**config.mk**
```make
export PLATFORM = ihp-sg13g2
export DESIGN_NAME = fetch_stage
export DESIGN_NICKNAME = d
export VERILOG_FILES = /design/src/rtl/fetch_stage.sv
export SDC_FILE = /design/constraint.sdc
export NUM_CORES = 1
export LEC_CHECK = 0
export BUFFER_PORTS_ARGS = -buffer_cell sg13g2_buf_2
export CAP_MARGIN = 20
export CELL_PAD_IN_SITES_DETAIL_PLACEMENT = 0
export CELL_PAD_IN_SITES_GLOBAL_PLACEMENT = 1
export CORE_ASPECT_RATIO = 0.6
export CORE_MARGIN = 18
export CORE_UTILIZATION = 49
export DETAILED_ROUTE_END_ITERATION = 12
export PLACE_DENSITY_LB_ADDON = 0.1
export RECOVER_POWER = 25
export SKIP_LAST_GASP = 1
export SLEW_MARGIN = 10
export SYNTH_ARGS = -nofsm -noshare
export SYNTH_HDL_FRONTEND = slang
export SYNTH_SLANG_ARGS = --single-unit
```
**constraint.sdc**
```tcl
create_clock -name clk -period 3 [get_ports clk]
set_input_delay 0.6 -clock clk [delete_from_list [all_inputs] [get_ports clk]]
set_output_delay 0.6 -clock clk [all_outputs]
set_load 0.03 [all_outputs]
```
**src/rtl/fetch_stage.sv**
```systemverilog
// IF stage plus IF/ID pipeline register for a 5-stage RV32I core.
// Keeps one instruction-memory request in flight and parks early responses in a one-entry buffer.
module fetch_stage #(
    parameter int unsigned     XLEN      = 32,
    parameter logic [XLEN-1:0] RESET_PC  = {XLEN{1'b0}},
    parameter logic [31:0]     NOP_INSTR = 32'h0000_0013
) (
    input  logic            clk,
    input  logic            reset,
    input  logic            stall_F,
    input  logic            stall_D,
    input  logic            flush_D,
    input  logic            PCSrc_E,
    input  logic [XLEN-1:0] PCTarget_E,
    output logic            imem_req_valid,
    input  logic            imem_req_ready,
    output logic [XLEN-1:0] imem_req_addr,
    input  logic            imem_rsp_valid,
    input  logic [31:0]     imem_rsp_data,
    output logic [31:0]     instr_D,
    output logic [XLEN-1:0] PC_D,
    output logic [XLEN-1:0] PCPlus4_D,
    output logic            valid_D,
    output logic            fetch_busy
);

    localparam logic [1:0] S_REQ   = 2'd0;
    localparam logic [1:0] S_WAIT  = 2'd1;
    localparam logic [1:0] S_HOLD  = 2'd2;
    localparam logic [1:0] S_DRAIN = 2'd3;

    localparam logic [XLEN-1:0] PC_STEP    = {{(XLEN-3){1'b0}}, 3'b100};
    localparam logic [XLEN-1:0] ALIGN_MASK = {{(XLEN-2){1'b1}}, 2'b00};

    logic [1:0]      state_r;
    logic [1:0]      state_nxt_s;
    logic [XLEN-1:0] pc_f_r;
    logic [XLEN-1:0] req_pc_r;
    logic [31:0]     hold_instr_r;
    logic [XLEN-1:0] hold_pc_r;
    logic            hold_full_r;
    logic            fetch_busy_r;
    logic [31:0]     instr_d_r;
    logic [XLEN-1:0] pc_d_r;
    logic [XLEN-1:0] pcplus4_d_r;
    logic            valid_d_r;

    logic            handshake_s;
    logic            load_rsp_s;
    logic            capture_s;
    logic            release_s;
    logic [XLEN-1:0] target_s;

    assign imem_req_valid = (state_r == S_REQ) && !stall_F && !reset;
    assign imem_req_addr  = pc_f_r;
    assign handshake_s    = imem_req_valid && imem_req_ready;
    assign target_s       = PCTarget_E & ALIGN_MASK;

    // A response that cannot enter IF/ID this cycle (stall or flush) is parked in the hold buffer.
    assign load_rsp_s = (state_r == S_WAIT) && imem_rsp_valid && !PCSrc_E && !stall_D && !flush_D;
    assign capture_s  = (state_r == S_WAIT) && imem_rsp_valid && !PCSrc_E && (stall_D || flush_D);
    assign release_s  = (state_r == S_HOLD) && hold_full_r && !PCSrc_E && !stall_D && !flush_D;

    assign instr_D    = instr_d_r;
    assign PC_D       = pc_d_r;
    assign PCPlus4_D  = pcplus4_d_r;
    assign valid_D    = valid_d_r;
    assign fetch_busy = fetch_busy_r;

    // Next-state selection; a redirect with a request still in flight must drain its response.
    always_comb begin
        state_nxt_s = state_r;
        case (state_r)
            S_REQ: begin
                if (handshake_s) begin
                    state_nxt_s = PCSrc_E ? S_DRAIN : S_WAIT;
                end else begin
                    state_nxt_s = S_REQ;
                end
            end
            S_WAIT: begin
                if (imem_rsp_valid) begin
                    state_nxt_s = capture_s ? S_HOLD : S_REQ;
                end else if (PCSrc_E) begin
                    state_nxt_s = S_DRAIN;
                end else begin
                    state_nxt_s = S_WAIT;
                end
            end
            S_HOLD: begin
                if (PCSrc_E || release_s) begin
                    state_nxt_s = S_REQ;
                end else begin
                    state_nxt_s = S_HOLD;
                end
            end
            S_DRAIN: begin
                if (imem_rsp_valid) begin
                    state_nxt_s = S_REQ;
                end else begin
                    state_nxt_s = S_DRAIN;
                end
            end
            default: state_nxt_s = S_REQ;
        endcase
    end

    // Fetch state, PC, outstanding-request PC and hold buffer.
    always_ff @(posedge clk) begin
        if (reset) begin
            state_r      <= S_REQ;
            fetch_busy_r <= 1'b0;
            pc_f_r       <= RESET_PC;
            req_pc_r     <= {XLEN{1'b0}};
            hold_instr_r <= NOP_INSTR;
            hold_pc_r    <= {XLEN{1'b0}};
            hold_full_r  <= 1'b0;
        end else begin
            state_r      <= state_nxt_s;
            fetch_busy_r <= (state_nxt_s == S_WAIT) || (state_nxt_s == S_DRAIN);
            if (PCSrc_E) begin
                pc_f_r <= target_s;
            end else if (handshake_s) begin
                pc_f_r <= pc_f_r + PC_STEP;
            end
            if (handshake_s) begin
                req_pc_r <= pc_f_r;
            end
            if (capture_s) begin
                hold_instr_r <= imem_rsp_data;
                hold_pc_r    <= req_pc_r;
                hold_full_r  <= 1'b1;
            end else if ((state_r == S_HOLD) && (PCSrc_E || release_s)) begin
                hold_full_r <= 1'b0;
            end
        end
    end

    // IF/ID register: flush beats stall, stall beats a fresh load, otherwise a bubble.
    always_ff @(posedge clk) begin
        if (reset) begin
            instr_d_r   <= NOP_INSTR;
            pc_d_r      <= {XLEN{1'b0}};
            pcplus4_d_r <= {XLEN{1'b0}};
            valid_d_r   <= 1'b0;
        end else if (PCSrc_E || flush_D) begin
            instr_d_r <= NOP_INSTR;
            valid_d_r <= 1'b0;
        end else if (load_rsp_s) begin
            instr_d_r   <= imem_rsp_data;
            pc_d_r      <= req_pc_r;
            pcplus4_d_r <= req_pc_r + PC_STEP;
            valid_d_r   <= 1'b1;
        end else if (release_s) begin
            instr_d_r   <= hold_instr_r;
            pc_d_r      <= hold_pc_r;
            pcplus4_d_r <= hold_pc_r + PC_STEP;
            valid_d_r   <= 1'b1;
        end else if (!stall_D) begin
            instr_d_r <= NOP_INSTR;
            valid_d_r <= 1'b0;
        end
    end

endmodule

```
==> impl_metrics.json, run 1 <==
{
  "drv_slew": 0,
  "required_ns": 3.17,
  "syn_area_um2": 20190,
  "irDropWorstVdd_mv": 6.094,
  "min-delay-start": "PCPlus4_D[15]$_SDFFE_PP0P_",
  "yosysWarnings": 1,
  "yosysSeqAreaShare_pct": 52.91,
  "grt_setup_unrepaired": "no",
  "grt_max_degree": 9,
  "endpoint_kind": "flip-flop",
  "row_count": 41,
  "cts_resized": 0,
  "firstDrtPassIters": 4,
  "first_iter_violations": 348,
  "final_cell_mix": "nand2_1 (271), dfrbpq_1 (218), tiehi (218)",
  "syn_inst": 1237,
  "power_density_nw_per_um2": 266.6,
  "ant_nets": 0,
  "clk_latency_ns": 0.30,
  "critical_path.max_fanout": 8,
  "clock.fmax_ghz": 0.4698,
  "nWellTaps": 0,
  "numClockSinks": 218,
  "skew_ns": 0.006997,
  "postCtsHoldBufs": 0,
  "holdPathEnd": "PCPlus4_D[15]$_SDFFE_PP0P_",
  "fillers": 2174,
  "period_minus_slack_ns": 2.129,
  "hp-class": "flip-flop to flip-flop",
  "synthDistinctLibCells": 35,
  "setup_violations": 0,
  "reg2reg_from": "state_r[0]$_SDFF_PP0_",
  "drv_cap": 0,
  "netlist.top_cell.by_area": "dfrbpq_1",
  "yosysTopAreaCellShare_pct": 52.91,
  "cts_made_buffers": 33,
  "initial_core_util_pct": 49.79,
  "drive_gt1_share_pct": 9.386,
  "routed_via_density": 5.489,
  "dpl-instance-area_um2": 23440,
  "dieArea_um2": 57580,
  "root_buffer": "buf_8",
  "ff_latch_area_um2": 10680,
  "grt_pass1_wl_um": 66900,
  "routed_wl_um": 43160,
  "rrSetupSlack_ns": 1.05,
  "n_antenna_cell": 0,
  "postCtsSetupBuffers": 0,
  "groute.usage.overall_pct": 9.714,
  "hpwl_um": 34880,
  "slew_headroom_pct": 85.86,
  "drv_fanout": 0,
  "clockBufferDepth": 3,
  "die_h_um": 193.2,
  "ys_ff_latch": 218,
  "grt_pass1_vias": 10030,
  "p_leak_nw": 1100,
  "wl_per_cell_um": 25.48,
  "outcome": "finished clean",
  "multi_input_area_um2": 8415,
  "fin_tns_setup_ns": 0,
  "core_region_area_um2": 40540,
  "stdcell_area_um2": 24720,
  "clk_pin_slew_worst_paths_ns": 0.03,
  "critPathKind": "input pin to flip-flop",
  "start_kind": "input pin",
  "tightest_slew_ns": 0.3546,
  "io_buffer_count": 194,
  "holdPathStages": 2,
  "drc": 0,
  "grt_overflow": 0,
  "areaGrowthSynthToFinish_pct": 22.45,
  "rr_endpoint": "PCPlus4_D[27]$_SDFFE_PP0P_",
  "cts_tree": "built",
  "place_congestion": 0.5148,
  "layout_commonest_cell": "nand2_1",
  "reg2regPathDepth": 9,
  "htree_levels": 2,
  "ys_top_cells_by_area": "dfrbpq_1 (53%), nand2_1 (9.7%), a21oi_1 (7.1%)",
  "antenna_found_initial": 0,
  "cp_data_arrival_time_ns": 2.30,
  "dieWidth_um": 298.0,
  "syn_avg_cell_area_um2": 16.32,
  "pin_count": 203,
  "vias": 9299,
  "nNetsFinal": 1767,
  "fin_crit_sh_pct": 70.96,
  "hold_viol": 0
}
## flip-flops by register name, indices dropped and copies added (netlist names)
signal,count
req_pc_r,30
imem_req_addr,30
PCPlus4_D,30
hold_pc_r,30
hold_instr_r,32
hold_full_r,1
state_r,2
valid_D,1
PC_D,30
instr_D,32
## worst max-delay path, stage by stage
cell and delay [ns]:
buf_2 0.11, or3_1 0.16, or2_1 0.22, buf_2 0.19
buf_1 0.22, buf_1 0.24, mux2_1 0.27, nor2b_1 0.10
a22oi_1 0.09, nand3_1 0.10
## area by class of cell
class | count | area share (%)
clock buffer | 34 | 5.799
inverter | 12 | 0.2643
multi-input combinational | 891 | 34.05
sequential | 218 | 43.21
tie | 224 | 6.578
timing repair buffer | 315 | 10.10
## per-stage QoR
stage,cells,worst slack (ns),hold WS [ns],power (mW),utilization [%]
final,1694,0.8713,0.2944,6.590,60.96
after global routing,1694,0.7775,0.3078,6.738,60.96
after CTS,1694,0.8996,0.2934,6.607,61.34
after detailed placement,1660,0.5871,0.2862,4.266,57.81
after global placement,1660,0.5930,0.2817,4.263,57.81
after floorplan,1459,1.128,0.2778,4.170,-
## how the worst max path moves through the flow
| stage | endpoint | slack (ns) | cells past startpoint | start |
|---|---|---|---|---|
| 5_1_grt | PCPlus4_D[31]$_SDFFE_PP0P_ | 0.78 | 10 | PCSrc_E |
| 4_1_cts | PCPlus4_D[31]$_SDFFE_PP0P_ | 0.90 | 10 | PCSrc_E |
| 2_1_floorplan | PCPlus4_D[30]$_SDFFE_PP0P_ | 1.13 | 11 | stall_D |
| 3_5_place_dp | PCPlus4_D[31]$_SDFFE_PP0P_ | 0.59 | 10 | PCSrc_E |
| 3_3_place_gp | PCPlus4_D[31]$_SDFFE_PP0P_ | 0.59 | 10 | PCSrc_E |
| 6_report | PCPlus4_D[31]$_SDFFE_PP0P_ | 0.87 | 10 | PCSrc_E |
## metal layers
layer   GRT usage (%)  routed length, um  part of all wire (%)
Metal5              0                 40                 0.093
Metal4              0                335                  0.78
Metal3          18.12              22100                    51
Metal2          20.98              20680                    48
## report_power, final
part | switching, mW | total, mW | internal (mW)
sequential | 0.0311 | 4.00 | 3.97
combinational | 0.162 | 0.236 | 0.0742
clock | 0.834 | 2.35 | 1.52
## cell usage after synthesis (all sizes together)
cell type,n
nand2,272
dfrbpq,218
a21oi,157
buf,114
nor2,86
o21ai,52
nand3,45
nor3,44
mux2,41
a22oi,31
xnor2,26
nand4,23
and2,20
and3,16
xor2,16
inv,12
or3,10
nand2b,9
nor2b,8
a21o,7
and4,7
nand3b,5
nor4,5
or2,5
or4,4
a221oi,2
tiehi,1
tielo,1
## kinds of logic (layout without fill, tap and decap cells)
logic type                after synthesis  in the layout  synth area share (%)
and+or+nand+nor                       559            559                 23.34
AOI/OAI and AO/OA                     249            249                 11.64
DFF                                   218            218                 52.91
buffers and inverters                 126            361                 5.331
xor gates and xnor gates               42             42                 3.020
muxes                                  41             41                 3.686
other                                   2            224               0.07191
Power figures use the tool's default switching activity.
==> run 2, diff against run 1 <==
--- a/config.mk
+++ b/config.mk
@@ -5,13 +5,14 @@
 export SDC_FILE = /design/constraint.sdc
 export NUM_CORES = 1
 export LEC_CHECK = 0
+export ABC_AREA = 1
 export BUFFER_PORTS_ARGS = -buffer_cell sg13g2_buf_2
 export CAP_MARGIN = 20
 export CELL_PAD_IN_SITES_DETAIL_PLACEMENT = 0
 export CELL_PAD_IN_SITES_GLOBAL_PLACEMENT = 1
 export CORE_ASPECT_RATIO = 0.6
 export CORE_MARGIN = 18
-export CORE_UTILIZATION = 49
+export CORE_UTILIZATION = 40
 export DETAILED_ROUTE_END_ITERATION = 12
 export PLACE_DENSITY_LB_ADDON = 0.1
 export RECOVER_POWER = 25
==> constraint.sdc (replaced) <==
create_clock -name clk -period 1.75 [get_ports clk]
set_input_delay 0.35 -clock clk [delete_from_list [all_inputs] [get_ports clk]]
set_output_delay 0.35 -clock clk [all_outputs]
set_load 0.03 [all_outputs]
==> run 2 against run 1 <==
The run now ends with setup timing unresolved. Clock-buffer cell count is the same. Wire length grew 3.1%. Setup slack lost 1.5 ns. Sequential power grew 73%. Cell count grew 14%. First-iteration DRC count is the same. Combinational power grew 140%. Total power grew 79%. Highest routed layer is now Metal4.
==> impl_metrics.json, run 2 <==
{
  "outcome": "finished with violations",
  "violations": "setup timing",
  "tightest_slew_ns": 0.2555,
  "power_density_nw_per_um2": 445.0,
  "p_leak_nw": 1388,
  "skew_ns": 0.007246,
  "yosysTopAreaCellShare_pct": 56.56,
  "cts_tree": "built",
  "grt_pass1_vias": 10910,
  "crit_slowest_cell": "dfrbpq_2",
  "layout_commonest_cell": "buf_1",
  "setup_slack_ns": -0.5992,
  "clock.fmax_ghz": 0.4257,
  "holdPathStages": 2,
  "ys_ff_latch": 218,
  "dieArea_um2": 64660,
  "postCtsHoldBufs": 0,
  "dieWidth_um": 316.5,
  "place_congestion": 0.5191,
  "synth.most_common_cell": "a21oi_1",
  "nNetsFinal": 2011,
  "reg2reg_from": "imem_req_addr[2]$_SDFFE_PP0P_",
  "wl_per_cell_um": 22.97,
  "min-delay-start": "hold_instr_r[13]$_SDFFE_PP0P_",
  "hpwl_um": 35250,
  "htree_levels": 2,
  "slew_headroom_pct": 89.81,
  "yosysSeqAreaShare_pct": 56.56,
  "hp-class": "flip-flop to flip-flop",
  "ant_nets": 0,
  "drive_gt1_share_pct": 15.22,
  "holdPathEnd": "hold_instr_r[13]$_SDFFE_PP0P_",
  "drc": 0,
  "wl_metal4_um": 326,
  "synthDistinctLibCells": 32,
  "routed_wl_um": 44520,
  "yosysWarnings": 1,
  "numClockSinks": 218,
  "critical_path.max_fanout": 2,
  "rr_endpoint": "imem_req_addr[15]$_SDFFE_PP0P_",
  "netlist.top_cell.by_area": "dfrbpq_1",
  "irDropWorstVdd_mv": 8.017,
  "ys.flop_type": "dfrbpq_1",
  "grt_setup_unrepaired": "yes",
  "cts_made_buffers": 33,
  "syn_avg_cell_area_um2": 16.04,
  "fin_crit_sh_pct": 134.2,
  "start_kind": "flip-flop",
  "critPathKind": "flip-flop to flip-flop",
  "fillers": 2667,
  "clk_latency_ns": 0.25,
  "cp_slowest_stage_delay_ns": 0.19,
  "grt_max_degree": 9,
  "setup_violations": 38,
  "drv_fanout": 0,
  "row_count": 44,
  "core_region_area_um2": 46540,
  "wl_metal2_um": 21240,
  "clk_pin_slew_worst_paths_ns": 0.03,
  "wl_metal3_um": 22950,
  "io_buffer_count": 194,
  "groute.usage.overall_pct": 9.078,
  "nWellTaps": 0,
  "areaGrowthSynthToFinish_pct": 40.01,
  "fin_util_pct": 56.80,
  "routed_via_density": 5.070,
  "initial_core_util_pct": 40.57,
  "reg2regPathDepth": 31,
  "total_power_mw": 11.76,
  "first_iter_violations": 348,
  "endpoint_kind": "flip-flop",
  "die_h_um": 204.3,
  "root_buffer": "buf_16",
  "synth_common_cells": "a21oi_1 (220), dfrbpq_1 (218), o21ai_1 (186), inv_1 (134), nand2_1 (108)",
  "grt_overflow": 0,
  "cp_data_arrival_time_ns": 2.47,
  "hold_viol": 0,
  "vias": 9825,
  "rrSetupSlack_ns": -0.60,
  "n_antenna_cell": 0,
  "syn_area_um2": 18880,
  "firstDrtPassIters": 4,
  "grt_pass1_wl_um": 70660,
  "drv_cap": 0,
  "final_cell_mix": "buf_1 (413), tiehi (218), a21oi_1 (214)",
  "syn_inst": 1177,
  "required_ns": 1.87,
  "clockBufferDepth": 3,
  "pin_count": 203,
  "period_minus_slack_ns": 2.349,
  "critPathMostFrequentCell": "buf_1",
  "ys_top_cells_by_area": "dfrbpq_1 (57%), a21oi_1 (11%), o21ai_1 (8.9%)",
  "antenna_found_initial": 0,
  "drv_slew": 0
}
## run 2: changes by cell type after synthesis, sizes merged, moves of 12 or more
cell / previous run / this run
nor3: 44 / 11
nand2: 272 / 120
and2: 20 / 2
nand4: 23 / 8
mux2: 41 / 0
xor2: 16 / 4
o21ai: 52 / 186
nor2: 86 / 40
and3: 16 / 0
buf: 114 / 92
inv: 12 / 137
a22oi: 31 / 55
a21oi: 157 / 222
## run 2: critical path, delay by kind of cell, from the launching register on
| family | cells | cell delay (ns) |
|---|---|---|
| buf+inv | 16 | 1.03 |
| simple gates | 14 | 0.93 |
| flops | 1 | 0.19 |
| compound gates | 1 | 0.07 |
## run 2: per-layer routing
| layer | track usage [%] | part of all wire, % | vias up |
|---|---|---|---|
| Metal3 | 17.26 | 52 | 63 |
| Metal1 | - | - | 5455 |
| Metal5 | 0 | 0 | - |
| Metal2 | 19.08 | 48 | 4307 |
| Metal4 | 0.05928 | 0.73 | 0 |
## run 2: final cells by class
class | instances | area [um2] | share of cell area (%)
sequential | 218 | 10690 | 40.43
multi-input combinational | 728 | 6811 | 25.76
tie | 224 | 1626 | 6.149
clock buffer | 34 | 1542 | 5.834
inverter | 137 | 774.7 | 2.930
timing repair buffer | 597 | 4995 | 18.89
## run 2: how the worst max path moves through the flow
stage,startpoint,end,slack (ns),cells after the start
3_3_place_gp,stall_D,PCPlus4_D[30]$_SDFFE_PP0P_,-0.72,17
6_report,imem_req_addr[2]$_SDFFE_PP0P_,imem_req_addr[15]$_SDFFE_PP0P_,-0.60,31
3_5_place_dp,stall_D,PCPlus4_D[30]$_SDFFE_PP0P_,-0.86,18
5_1_grt,state_r[1]$_SDFF_PP0_,PCPlus4_D[31]$_SDFFE_PP0P_,-0.82,21
2_1_floorplan,stall_D,PCPlus4_D[29]$_SDFFE_PP0P_,-0.66,20
4_1_cts,state_r[1]$_SDFF_PP0_,PCPlus4_D[29]$_SDFFE_PP0P_,-0.57,19
## run 2: metrics by stage
step                instance area [um2]  cells  setup TNS, ns  setup slack [ns]  hold WS (ns)
floorplan                         20580   1399         -14.07           -0.6567        0.2660
global placement                  23820   1789         -13.76           -0.7191        0.2767
detailed placement                23820   1789         -16.27           -0.8569        0.2795
CTS                               26640   1985         -44.06           -0.5693        0.2765
global route                      26440   1938         -20.99           -0.8183        0.2902
finish                            26440   1938         -13.33           -0.5992        0.2856
## run 2: timing repair
action / CTS / global route
pin swaps: 18 / 40
setup buffers: 169 / 47
setup endpoints to repair: 31 / 112
gates resized for setup: 21 / 63
## run 2: cell families (layout without fill, tap and decap cells)
family | count (synthesis) | count (layout) | share of synthesized area [%]
compound gates | 466 | 466 | 23.04
flops | 218 | 218 | 56.56
other cells | 2 | 224 | 0.07688
buf+inv | 229 | 768 | 7.899
simple gates | 242 | 242 | 10.88
xor+xnor | 20 | 20 | 1.538
## run 2: where the power goes
group | internal, mW | switching, mW
Sequential | 6.86 | 0.0523
Clock | 2.82 | 1.47
Combinational | 0.194 | 0.367
Total | 9.88 | 1.88
==> run 3, diff against run 2 <==
--- a/config.mk
+++ b/config.mk
@@ -21,3 +21,4 @@
 export SYNTH_ARGS = -nofsm -noshare
 export SYNTH_HDL_FRONTEND = slang
 export SYNTH_SLANG_ARGS = --single-unit
+export TNS_END_PERCENT = 30
==> run 3 against run 2 <==
The flow still finishes with violations (setup timing). First-iteration DRC count down 3.4%. Register-to-register slack worse by 0.02 ns. Via count down 1.9%. Core utilization down 1.2 points. Non-clock buffer count down 54. Clock power up 0.9%. Sequential share of layout area up 0.88 points. Flip-flop and latch count unchanged. Critical path depth down 5. Combinational power down 2%. Total power up 0.22%. Critical path type unchanged. Largest cell class unchanged.
==> impl_metrics.json, run 3 (same netlist as run 2, synthesis figures left out) <==
{
  "grt_pass1_wl_um": 70190,
  "hold_viol": 0,
  "rrSetupSlack_ns": -0.61,
  "reg2reg_from": "imem_req_addr[2]$_SDFFE_PP0P_",
  "critical_path.max_fanout": 7,
  "postCtsHoldBufs": 0,
  "power.internal_mw": 9.870,
  "root_buffer": "buf_16",
  "fin_tns_setup_ns": -13.40,
  "row_count": 44,
  "outcome": "finished with violations",
  "nNetsFinal": 1957,
  "routed_via_density": 5.114,
  "cts_tree": "built",
  "setup_violations": 35,
  "tightest_slew_ns": 0.3036,
  "place_congestion": 0.5125,
  "ff_latch_area_um2": 10690,
  "die_h_um": 204.3,
  "slew_headroom_pct": 87.89,
  "clockBufferDepth": 3,
  "pin_count": 203,
  "wl_per_cell_um": 23.69,
  "start_kind": "flip-flop",
  "dieWidth_um": 316.5,
  "n_antenna_cell": 0,
  "drv_fanout": 0,
  "core_region_area_um2": 46540,
  "fin_util_pct": 55.59,
  "skew_ns": 0.005133,
  "reg2regPathDepth": 26,
  "hpwl_um": 35460,
  "numClockSinks": 218,
  "antenna_found_initial": 0,
  "p_leak_nw": 1408,
  "comb_power_share_pct": 4.7,
  "final_cells": 1884,
  "min-delay-start": "hold_pc_r[2]$_SDFFE_PP0P_",
  "areaGrowthSynthToFinish_pct": 37.03,
  "violations": "setup timing",
  "vias": 9635,
  "grt_pass1_vias": 10650,
  "cts_made_buffers": 33,
  "htree_levels": 2,
  "grt_overflow": 0,
  "hp-class": "flip-flop to flip-flop",
  "pwr-share-clk_pct": 36.7,
  "drive_gt1_share_pct": 14.23,
  "stdcell_area_um2": 25880,
  "holdPathStages": 2,
  "timing.hold.ws_ns": 0.2824,
  "firstDrtPassIters": 4,
  "drc": 0,
  "dieArea_um2": 64660,
  "sw_frac_of_total_pct": 16.26,
  "grt_setup_unrepaired": "yes",
  "io_buffer_count": 194,
  "placed_cells": 1773,
  "first_iter_violations": 336,
  "nWellTaps": 0,
  "fin_crit_sh_pct": 135.1,
  "cp_data_arrival_time_ns": 2.50,
  "routed_wl_um": 44640,
  "rr_endpoint": "imem_req_addr[31]$_SDFFE_PP0P_",
  "drv_slew": 0,
  "holdPathEnd": "hold_pc_r[2]$_SDFFE_PP0P_",
  "required_ns": 1.88,
  "groute.usage.overall_pct": 9.112,
  "multi_input_area_um2": 6770,
  "grt_max_degree": 9,
  "final_cell_mix": "buf_1 (370), tiehi (218), a21oi_1 (218)",
  "fillers": 2727,
  "setup_slack_ns": -0.6144,
  "initial_core_util_pct": 40.57,
  "clk_latency_ns": 0.25,
  "critPathKind": "flip-flop to flip-flop",
  "endpoint_kind": "flip-flop",
  "layout_commonest_cell": "buf_1",
  "p_seq_share_pct": 58.6,
  "irDropWorstVdd_mv": 7.487,
  "clk_pin_slew_worst_paths_ns": 0.03,
  "clock.fmax_ghz": 0.4229,
  "p_switching_mw": 1.917,
  "period_minus_slack_ns": 2.364,
  "dpl-instance-area_um2": 23770,
  "power_density_nw_per_um2": 455.6,
  "ant_nets": 0,
  "drv_cap": 0
}
## run 3: critical path, stage by stage (launching register included)
cell and delay (ns):
dfrbpq_2 0.19, nand2_2 0.06, nor2_2 0.08, nand2_2 0.07
nor2_2 0.09, nand2_2 0.06, nor2_2 0.08, nand2_2 0.07
nor2_2 0.08, nand2_2 0.07, nor2_2 0.08, nand2_2 0.07
nor2_2 0.08, buf_1 0.10, nand2_2 0.06, nor2_2 0.06
nand3_1 0.10, nor2_2 0.09, nand2_2 0.06, nor2_2 0.06
nand3_1 0.12, nor3_2 0.12, buf_8 0.11, nand3_1 0.09
nand2_1 0.05, nand3_1 0.10, a21oi_2 0.07
## run 3: area by class of cell
cell class	count	area share, %
repair buffers	543	17.34
multi-input cells	728	26.16
flip-flops and latches	218	41.31
tie cells	224	6.283
clock buffers	34	5.960
inverters	137	2.945
## run 3: timing repair
action                     CTS  global route
pin swaps                    5            21
setup buffers              134            16
setup endpoints to repair   30            48
gates resized for setup      6            27
## run 3: worst max path at each step
stage / slack [ns] / depth (start not counted) / endpoint / from
floorplan: -0.66 / 20 / PCPlus4_D[29]$_SDFFE_PP0P_ / stall_D
global placement: -0.66 / 18 / PCPlus4_D[30]$_SDFFE_PP0P_ / PCSrc_E
detailed placement: -0.76 / 19 / PCPlus4_D[30]$_SDFFE_PP0P_ / imem_rsp_valid
CTS: -0.47 / 25 / imem_req_addr[28]$_SDFFE_PP0P_ / imem_req_addr[3]$_SDFFE_PP0P_
global route: -0.86 / 26 / imem_req_addr[31]$_SDFFE_PP0P_ / imem_req_addr[2]$_SDFFE_PP0P_
finish: -0.61 / 26 / imem_req_addr[31]$_SDFFE_PP0P_ / imem_req_addr[2]$_SDFFE_PP0P_
## run 3: stage by stage
stage	setup WS [ns]	power, mW
floorplan	-0.6567	7.256
global placement	-0.6599	7.489
detailed placement	-0.7557	7.494
CTS	-0.4715	11.84
global route	-0.8606	12.09
finish	-0.6144	11.79
## run 3: power groups by stage
| stage | clock network [mW] | registers [mW] | logic [mW] |
|---|---|---|---|
| 3_5_place_dp | 0 | 6.97 | 0.527 |
| 4_1_cts | 4.38 | 6.91 | 0.548 |
| 3_3_place_gp | 0 | 6.97 | 0.524 |
| 2_1_floorplan | 0 | 6.99 | 0.265 |
| 5_1_grt | 4.55 | 6.92 | 0.618 |
| 6_report | 4.33 | 6.91 | 0.550 |
## run 3: per-layer routing
layer	wire length, um	track usage, %	vias up
Metal1	-	-	5351
Metal2	21360	19.23	4231
Metal3	22990	17.20	51
Metal4	279	0.1383	2
Metal5	14	0	-
